**src/rtl/memarb_pkg.sv**
```systemverilog
// Shared definitions for the memarb DDR request arbiter: bus widths and FSM encoding.
package memarb_pkg;

  localparam int MEM_AW   = 23;
  localparam int MEM_DW   = 32;
  localparam int MEM_LENW = 2;

  typedef enum logic [1:0] {
    IDLE = 2'd0,
    REQ  = 2'd1,
    DATA = 2'd2
  } state_t;

  // Round-robin pointer width; a single-port build still needs a 1-bit vector.
  function automatic int ptr_w(input int ports);
    return (ports > 1) ? $clog2(ports) : 1;
  endfunction

endpackage

```
**src/rtl/memarb_if.sv**
```systemverilog
// Client-side and mem-side request bus of memarb, grouped for one port connection.
interface memarb_if
  import memarb_pkg::*;
#(
  parameter int PORTS = 2,
  parameter int AW    = MEM_AW,
  parameter int DW    = MEM_DW
);

  logic [PORTS-1:0]          creq;
  logic [PORTS-1:0]          cwr;
  logic [MEM_LENW*PORTS-1:0] clen;
  logic [AW*PORTS-1:0]       caddr;
  logic [DW*PORTS-1:0]       cwdata;
  logic [PORTS-1:0]          cack;
  logic [PORTS-1:0]          cready;

  logic                      mreq;
  logic                      mwr;
  logic [MEM_LENW-1:0]       mlen;
  logic [AW-1:0]             maddr;
  logic [DW-1:0]             mwdata;
  logic                      mack;
  logic                      mready;

  // Arbiter view.
  modport master (
    input  creq, cwr, clen, caddr, cwdata, mack, mready,
    output cack, cready, mreq, mwr, mlen, maddr, mwdata
  );

  // Clients plus memory controller view.
  modport slave (
    output creq, cwr, clen, caddr, cwdata, mack, mready,
    input  cack, cready, mreq, mwr, mlen, maddr, mwdata
  );

endinterface

```
**src/rtl/memarb_pick.sv**
```systemverilog
// Combinational one-hot picker: lowest-index request at or after ptr, wrapping.
// With ptr tied to 0 it degenerates to fixed priority, port 0 highest.
module memarb_pick
  import memarb_pkg::*;
#(
  parameter int PORTS = 2,
  parameter int PW    = ptr_w(PORTS)
) (
  input  logic [PORTS-1:0] req,
  input  logic [PW-1:0]    ptr,
  output logic [PORTS-1:0] pick
);

  logic [2*PORTS-1:0] req_dbl;
  logic [PORTS-1:0]   rot;
  logic [PORTS-1:0]   rot_pick;
  logic [2*PORTS-1:0] back_dbl;

  // Rotate so ptr lands on bit 0, isolate the lowest set bit, rotate back.
  assign req_dbl  = {req, req} >> ptr;
  assign rot      = req_dbl[PORTS-1:0];
  assign rot_pick = rot & (-rot);
  assign back_dbl = {rot_pick, rot_pick} << ptr;
  assign pick     = back_dbl[2*PORTS-1:PORTS];

endmodule

```
**src/rtl/memarb.sv**
```systemverilog
// memarb: N-client burst arbiter onto the single DDR controller request port.
// Define MEMARB_RR_EN for round-robin selection (default: fixed priority); SIM enables the protocol assertion.
module memarb
  import memarb_pkg::*;
#(
  parameter int PORTS = 2,
  parameter int AW    = MEM_AW,
  parameter int DW    = MEM_DW
) (
  input  logic             clk,
  input  logic             rstn,
  memarb_if.master         bus,
  output logic [PORTS-1:0] gnt
);

  localparam int PW = ptr_w(PORTS);

  state_t              state_reg, state_next;
  logic [PORTS-1:0]    gnt_reg, gnt_next;
  logic [MEM_LENW-1:0] beats_reg, beats_next;
  logic [PORTS-1:0]    pick;
  logic [PW-1:0]       pick_ptr;

  logic [AW-1:0]       addr_m  [PORTS];
  logic [DW-1:0]       wdata_m [PORTS];
  logic [MEM_LENW-1:0] len_m   [PORTS];
  logic [PORTS-1:0]    cack_v, cready_v;
  logic [AW-1:0]       maddr_sel;
  logic [DW-1:0]       mwdata_sel;
  logic [MEM_LENW-1:0] mlen_sel;

`ifdef MEMARB_RR_EN
  logic [PW-1:0] ptr_reg, ptr_next, pick_idx;

  always_comb begin
    pick_idx = '0;
    for (int i = 0; i < PORTS; i++)
      if (pick[i]) pick_idx = pick_idx | PW'(i);
  end

  // Next search starts one past the port just granted.
  always_comb begin
    ptr_next = ptr_reg;
    if (state_reg == IDLE && |bus.creq)
      ptr_next = (pick_idx == PW'(PORTS - 1)) ? '0 : pick_idx + PW'(1);
  end

  always_ff @(posedge clk or negedge rstn) begin
    if (!rstn) ptr_reg <= '0;
    else       ptr_reg <= ptr_next;
  end

  assign pick_ptr = ptr_reg;
`else
  assign pick_ptr = '0;
`endif

  memarb_pick #(.PORTS(PORTS), .PW(PW)) u_pick (
    .req  (bus.creq),
    .ptr  (pick_ptr),
    .pick (pick)
  );

  always_ff @(posedge clk or negedge rstn) begin
    if (!rstn) begin
      state_reg <= IDLE;
      gnt_reg   <= '0;
      beats_reg <= '0;
    end else begin
      state_reg <= state_next;
      gnt_reg   <= gnt_next;
      beats_reg <= beats_next;
    end
  end

  always_comb begin
    state_next = state_reg;
    gnt_next   = gnt_reg;
    beats_next = beats_reg;
    case (state_reg)
      IDLE: begin
        if (|bus.creq) begin
          gnt_next   = pick;
          state_next = REQ;
        end else begin
          gnt_next = '0;
        end
      end
      REQ: begin
        if (bus.mack) begin
          beats_next = mlen_sel;
          state_next = DATA;
        end
      end
      DATA: begin
        if (bus.mready) begin
          if (beats_reg == '0) begin
            state_next = IDLE;
            gnt_next   = '0;
          end else begin
            beats_next = beats_reg - MEM_LENW'(1);
          end
        end
      end
      default: begin
        state_next = IDLE;
        gnt_next   = '0;
      end
    endcase
  end

  // Per-port gating by the grant; strobes only pass in the matching phase.
  for (genvar gi = 0; gi < PORTS; gi++) begin : g_port
    assign addr_m[gi]   = bus.caddr[gi*AW +: AW] & {AW{gnt_reg[gi]}};
    assign wdata_m[gi]  = bus.cwdata[gi*DW +: DW] & {DW{gnt_reg[gi]}};
    assign len_m[gi]    = bus.clen[gi*MEM_LENW +: MEM_LENW] & {MEM_LENW{gnt_reg[gi]}};
    assign cack_v[gi]   = gnt_reg[gi] & bus.mack & (state_reg == REQ);
    assign cready_v[gi] = gnt_reg[gi] & bus.mready & (state_reg == DATA);
  end

  always_comb begin
    maddr_sel  = '0;
    mwdata_sel = '0;
    mlen_sel   = '0;
    for (int i = 0; i < PORTS; i++) begin
      maddr_sel  = maddr_sel | addr_m[i];
      mwdata_sel = mwdata_sel | wdata_m[i];
      mlen_sel   = mlen_sel | len_m[i];
    end
  end

  assign bus.mreq   = (state_reg == REQ);
  assign bus.mwr    = |(bus.cwr & gnt_reg);
  assign bus.mlen   = mlen_sel;
  assign bus.maddr  = maddr_sel;
  assign bus.mwdata = mwdata_sel;
  assign bus.cack   = cack_v;
  assign bus.cready = cready_v;
  assign gnt        = gnt_reg;

`ifdef SIM
  // A granted client must hold its request until it sees cack.
  a_creq_held: assert property (@(posedge clk) disable iff (!rstn)
    (state_reg == REQ) |-> |(bus.creq & gnt_reg));
`endif

endmodule

```
**src/flat_wrapper.sv**
```systemverilog
// flat-port wrapper written by rule: the top's interface ports become plain ports
module memarb_flat import memarb_pkg::*;
#(
  parameter int PORTS = 2,
  parameter int AW    = MEM_AW,
  parameter int DW    = MEM_DW
)
  (clk, rstn, gnt, bus_creq, bus_cwr, bus_clen, bus_caddr, bus_cwdata, bus_mack, bus_mready, bus_cack, bus_cready, bus_mreq, bus_mwr, bus_mlen, bus_maddr, bus_mwdata);
  memarb_if #(.PORTS(PORTS), .AW(AW), .DW(DW)) bus_i ();
  input  logic clk;
  input  logic rstn;
  output logic [PORTS-1:0] gnt;
  input wire logic [$bits(bus_i.creq)-1:0] bus_creq;
  input wire logic [$bits(bus_i.cwr)-1:0] bus_cwr;
  input wire logic [$bits(bus_i.clen)-1:0] bus_clen;
  input wire logic [$bits(bus_i.caddr)-1:0] bus_caddr;
  input wire logic [$bits(bus_i.cwdata)-1:0] bus_cwdata;
  input wire logic [$bits(bus_i.mack)-1:0] bus_mack;
  input wire logic [$bits(bus_i.mready)-1:0] bus_mready;
  output wire logic [$bits(bus_i.cack)-1:0] bus_cack;
  output wire logic [$bits(bus_i.cready)-1:0] bus_cready;
  output wire logic [$bits(bus_i.mreq)-1:0] bus_mreq;
  output wire logic [$bits(bus_i.mwr)-1:0] bus_mwr;
  output wire logic [$bits(bus_i.mlen)-1:0] bus_mlen;
  output wire logic [$bits(bus_i.maddr)-1:0] bus_maddr;
  output wire logic [$bits(bus_i.mwdata)-1:0] bus_mwdata;
  assign bus_i.creq = bus_creq;
  assign bus_i.cwr = bus_cwr;
  assign bus_i.clen = bus_clen;
  assign bus_i.caddr = bus_caddr;
  assign bus_i.cwdata = bus_cwdata;
  assign bus_i.mack = bus_mack;
  assign bus_i.mready = bus_mready;
  assign bus_cack = bus_i.cack;
  assign bus_cready = bus_i.cready;
  assign bus_mreq = bus_i.mreq;
  assign bus_mwr = bus_i.mwr;
  assign bus_mlen = bus_i.mlen;
  assign bus_maddr = bus_i.maddr;
  assign bus_mwdata = bus_i.mwdata;
  memarb #(.PORTS(PORTS), .AW(AW), .DW(DW)) u_core (.clk(clk), .rstn(rstn), .bus(bus_i), .gnt(gnt));
endmodule
```
**config.mk**
```make
export PLATFORM = ihp-sg13g2
export DESIGN_NAME = memarb_flat
export DESIGN_NICKNAME = d
export VERILOG_FILES = /design/src/rtl/memarb_pkg.sv /design/src/rtl/memarb_if.sv /design/src/rtl/memarb_pick.sv /design/src/rtl/memarb.sv /design/src/flat_wrapper.sv
export SDC_FILE = /design/constraint.sdc
export NUM_CORES = 1
export LEC_CHECK = 0
export BUFFER_PORTS_ARGS = -buffer_cell sg13g2_buf_1
export CAP_MARGIN = 20
export CORE_UTILIZATION = 30
export CTS_BUF_LIST = sg13g2_buf_2
export DETAILED_ROUTE_END_ITERATION = 10
export PLACE_DENSITY = 0.83
export REMOVE_ABC_BUFFERS = 1
export SYNTH_ARGS = -nofsm -noshare
export SYNTH_HDL_FRONTEND = slang
export SYNTH_SLANG_ARGS = --single-unit
```
**constraint.sdc**
```tcl
create_clock -name clk -period 0.8 [get_ports clk]
set_input_delay 0.08 -clock clk [delete_from_list [all_inputs] [get_ports clk]]
set_output_delay 0.08 -clock clk [all_outputs]
set_load 0.02 [all_outputs]
```
==> flow_summary_export.csv, run 1 <==
group,metric,value,unit
pwr,power_density,1530,nW/um2
yosys,synth-seq-cells,6,
clocking,cts_buffers,3,
setup_path,arrival,910,ps
routing,wl_per_cell,28.3,um
floorplan,die_x,110,um
clocking,clk-insertion-delay-late,160,ps
run_status,status,"complete, but fails checks",
routing,ant_nets,0,
clocking,root_buffer,"buf_2",
clocking,cts_max_level,1,
routing,first_pass_iters,4,
finish,mostFrequentLayoutCell,"buf_1",
clocking,cts.sinks,6,
finish,finalInstanceArea,4140,um2
job,cap_violations,0,
sta,fin_crit,988,ps
setup_path,critPathLaunchType,"flop",
finish,final_cell_mix,"137 x buf_1, 60 x a22oi_1, 58 x inv_1, 51 x buf_2, 42 x buf_8",
place,hpwl,7.89,mm
floorplan,tap_cells,0,
min_path,hp-class,"input pin to flop",
yosys,synth_cell_types,16,
setup_path,path_class,"flop to primary output",
sta,min_period_over_period,1.23,
floorplan,initial_core_util,0.314,
setup_path,r2r_end,"u_core.beats_reg[0]",
yosys,yosys.area.top_type,"a22oi_1",
sta,final_max_slew_viol_count,0,
routing,drcViolationCount,0,
yosys,ys_area,1660,um2
finish,antenna_cells,0,
setup_path,cpPeakStageDelay,240,ps
clocking,clk_path_buf_depth,2,
sta,drv_fanout,0,
setup_path,r2r_setup_slack,-20,ps
routing,drtIter0Drc,211,
setup_path,worstPathCellList,"buf_8 -> buf_16 -> a22oi_1 -> inv_1 -> buf_8",
routing,vias,2075,
sta,setup_slack,-188,ps
yosys,synth_area_leaders,"a22oi_1 39%, inv_1 20%, dfrbpq_1 18%",
routing,routed_via_density,5.39,
place,place_area,3250,um2
setup_path,slowest_stage,"dfrbpq_2",
setup_path,startpoint,"u_core.gnt[0]",
global_route,grt_usage,0.104,
setup_path,cp_max_fo,8,
setup_path,worstPathRequired,720,ps
clocking,ctsHoldBuffers,0,
yosys,syn_area_per_cell,10.0,um2
place,place_ws,-1.49,ps
floorplan,placementRows,19,
yosys,synth_top_area_frac,0.391,
floorplan,die_area,12000,um2
setup_path,worst-path-buf-inv,4,
run_status,violations,"setup timing",
setup_path,critPathCaptureType,"primary output",
setup_path,crit_path_end,"bus_mwdata[24]",
sta,setup_violations,62,
global_route,grt_pass1_vias,1878,
yosys,syn_inst,166,
global_route,grt_max_degree,9,
finish,area_growth,148,%
sta,finalHoldViolCount,0,
floorplan,num_io_pins,187,
finish,layout.nets,509,
finish,layout.cells.non_filler,385,
floorplan,core-area,5310,um2
setup_path,reg2reg_depth,5,
setup_path,critical_path.top_delay_family,"buffers and inverters",
pwr,irDropWorstVdd,36.2,mV
sta,slew_headroom,0.904,
yosys,ys_seq_area_frac,0.177,
routing,wirelength,10.9,mm
finish,nFillCells,201,
finish,drive_above_1_share,0.278,
sta,finalSetupTns,-5390,ps
setup_path,r2r-start,"u_core.state_reg[0]",
sta,fmax,1010,MHz
place,numPlacedInstances,369,
setup_path,cp_num_cells,5,
floorplan,die_h,110,um
clocking,cts_tree,"done",
place,gp_congestion,0.616,
sta,rsz0062_at_grt,"yes",
yosys,synth_area,1670,um2
global_route,grt_antenna_before_repair,0,
place,port_buffers,186,
sta,finClkSkew,11.2,ps
clocking,path_clk_slew,50,ps
yosys,yosys_warnings,1,
pwr,leakage,131,nW
global_route,grt_pass1_wl,13.6,mm
pwr,p_total,6.34,mW
min_path,hold_depth,3,
sta,tightest_slew,241,ps
global_route,overflow,0,
setup_path,crit_path_frequent_cell,"buf_8",
[tightest hold or removal path, delay by kind of cell]
family | cells | cell delay, ps
buffers and inverters | 1 | 70
and+or+nand+nor | 2 | 90
[synthesized netlist by cell type, drive strengths merged]
cell type,instances
a21oi,3
a221oi,2
a22oi,60
and2,7
and4,1
buf,14
dfrbpq,6
inv,60
nand2b,2
nand3b,1
nor2,1
nor2b,5
nor3,1
o21ai,3
[per-stage QoR]
step,utilization,hold slack [ps]
2_1_floorplan,-,177
3_5_place_dp,0.611,298
5_1_grt,0.779,159
4_1_cts,0.692,145
3_3_place_gp,0.611,289
6_report,0.779,154
[cell families (layout without fill, tap and decap cells)]
group / count (synthesis) / after routing / share of synthesized area
AND/OR/NAND/NOR: 18 / 18 / 0.105
buffers and inverters: 74 / 293 / 0.277
flip-flops: 6 / 6 / 0.177
AO/OA/AOI/OAI: 68 / 68 / 0.442
[power breakdown]
group / switching (mW) / internal, mW
logic: 2.54 / 2.91
clock network: 0.0820 / 0.0740
registers: 0.124 / 0.620
total: 2.74 / 3.60
[final cells by class]
cell class	count	area [um2]	area share
Inverter	60	330	0.0799
Clock buffer	3	27.2	0.00658
Sequential cell	6	301	0.0728
Multi-Input combinational cell	86	920	0.222
Timing Repair Buffer	230	2560	0.618
[per-layer routing]
metal   track usage  up-vias  wire [um]
Metal5            0        -          0
Metal4            0        0        876
Metal3        0.167      123       4760
Metal2        0.261      941       5250
Metal1            -     1011          -
[what timing repair did]
item                       in CTS  in global routing
setup buffers                   9                  4
cloned                          0                  0
setup endpoints to repair      63                 68
resized for setup              88                 43
pin swaps                       5                 10
[worst min path at each step]
stage / startpoint / end / slack (ps)
finish: bus_creq[1] / u_core.state_reg[0] / 150
global route: bus_creq[1] / u_core.state_reg[0] / 160
CTS: bus_creq[1] / u_core.state_reg[0] / 140
detailed placement: bus_creq[1] / u_core.state_reg[0] / 300
global placement: bus_creq[1] / u_core.state_reg[0] / 290
floorplan: rstn / u_core.beats_reg[0] / 180
No activity file was read; power rests on OpenSTA's default activity.
==> run 2: changes to the inputs <==
CORE_MARGIN = 22   (was unset)
==> run 2 against run 1 <==
- the flow still finishes with violations (setup timing)
- hold slack got worse by 10 ps
- design area shrank 6.3%
- global-route usage is 0.081 points higher
- register-to-register slack got worse by 90 ps
- sequential share of layout area grew 0.39 points
- clock-buffer cell count unchanged
- via count barely moved
- final cell count decreased by 0.52%
- die area grew 17%
- clock power down 3%
- non-clock buffer count is 2 lower
- setup slack improved by 52 ps
==> flow_summary_export.csv, run 2 (synthesized netlist as in run 1, its figures left out) <==
group,metric,value,unit
routing,drcViolationCount,0,
sta,final_max_slew_viol_count,0,
place,gp_congestion,0.651,
place,hpwl,9.03,mm
clocking,clk_path_buf_depth,2,
sta,setup_violations,66,
finish,area_growth,133,%
routing,first_pass_iters,4,
finish,mostFrequentLayoutCell,"buf_1",
sta,fmax,1070,MHz
sta,rsz0062_at_grt,"yes",
floorplan,initial_core_util,0.312,
clocking,cts_tree,"done",
pwr,leakage,134,nW
finish,final_cell_mix,"137 x buf_1, 62 x buf_2, 60 x a22oi_1, 55 x inv_1, 27 x buf_8",
floorplan,die_h,119,um
global_route,grt_pass1_vias,1937,
sta,min_period_over_period,1.17,
finish,multi_input_area,914,um2
floorplan,die_x,119,um
run_status,violations,"setup timing",
pwr,power_density,1500,nW/um2
clocking,root_buffer,"buf_2",
place,port_buffers,186,
run_status,status,"complete, but fails checks",
clocking,cts_max_level,1,
setup_path,critPathLaunchType,"flop",
min_path,hp-start,"bus_creq[1]",
routing,wirelength,11.3,mm
setup_path,path_class,"flop to primary output",
clocking,clk-insertion-delay-late,150,ps
pwr,irDropWorstVdd,17.5,mV
sta,finalHoldViolCount,0,
global_route,grt_max_degree,9,
routing,routed-wl-metal3,4.49,mm
routing,routed_via_density,5.42,
routing,vias,2076,
clocking,path_clk_slew,40,ps
floorplan,die_area,14000,um2
finish,register_area,298,um2
setup_path,critPathCaptureType,"primary output",
finish,drive_above_1_share,0.272,
finish,nFillCells,248,
clocking,ctsHoldBuffers,0,
routing,top_layer,"Metal4",
routing,drtIter0Drc,141,
floorplan,tap_cells,0,
finish,layout.cells.non_filler,383,
finish,antenna_cells,0,
floorplan,core-area,5340,um2
global_route,grt_usage,0.105,
job,cap_violations,0,
global_route,overflow,0,
sta,finClkSkew,4.15,ps
finish,layout.nets,507,
sta,setup_slack,-136,ps
global_route,grt_pass1_wl,15.4,mm
routing,wl_per_cell,29.6,um
setup_path,arrival,860,ps
sta,drv_fanout,0,
setup_path,startpoint,"u_core.gnt[0]",
routing,dr_wl_metal4,1.00,mm
routing,wl_metal2,5.83,mm
clocking,cts_buffers,3,
pwr,p_total,5.83,mW
setup_path,worstPathRequired,720,ps
floorplan,num_io_pins,187,
clocking,cts.sinks,6,
setup_path,r2r-start,"u_core.gnt[0]",
sta,slew_headroom,0.926,
min_path,hp-class,"input pin to flop",
sta,fin_crit,936,ps
floorplan,placementRows,19,
routing,ant_nets,0,
place,numPlacedInstances,366,
sta,tightest_slew,185,ps
setup_path,cp_max_fo,6,
global_route,grt_antenna_before_repair,0,
finish,final_util,0.725,
==> run 2: cell count changes in the layout (fill, tap and decap cells not counted), sizes merged <==
cell and change:
buf -2
==> run 2: final cells by class <==
class                   count  area share
flip-flops and latches      6      0.0768
clock buffers               3     0.00702
repair buffers            228       0.594
multi-input cells          86       0.236
inverters                  60      0.0866
==> run 2: report_power, final <==
part           internal, mW  switching, mW  total (mW)
registers             0.611         0.0918       0.703
clock network        0.0738         0.0771       0.151
logic                  2.50           2.47        4.98
==> run 2: final timing paths <==
kind	end	slack, ps	cells after the start
min in group asynchronous	u_core.beats_reg[0]	240	1
hold / removal	u_core.state_reg[0]	140	3
max in group asynchronous	u_core.gnt[1]	530	1
hold reg to reg	u_core.beats_reg[1]	340	2
setup / recovery	bus_mlen[1]	-140	6
setup reg to reg	u_core.beats_reg[1]	-110	6
==> run 2: per-layer routing <==
metal | vias up | GRT usage
Metal1 | 1002 | -
Metal2 | 932 | 0.282
Metal3 | 142 | 0.149
Metal4 | 0 | 0.00545
Metal5 | - | 0
==> run 2: repair_timing <==
action | in CTS | in global routing
pin swaps | 10 | 10
gates cloned | 0 | 0
setup endpoints to repair | 67 | 69
setup buffers | 11 | 3
resized for setup | 98 | 17
==> run 2: worst max-delay path, stage by stage (launching register included) <==
cell and delay, ps:
dfrbpq_2 190, buf_8 80, buf_1 80, buf_8 80, a22oi_1 110, inv_1 70, buf_8 90
==> run 2: stage by stage <==
step	TNS, ps	cell area, um2	setup WS (ps)	hold slack (ps)
floorplan	-23460	1530	-577	177
global placement	0	3210	7.00	280
detailed placement	-137	3210	-63.9	292
CTS	-3880	3740	-105	141
global route	-8190	3880	-197	146
finish	-4280	3880	-136	144
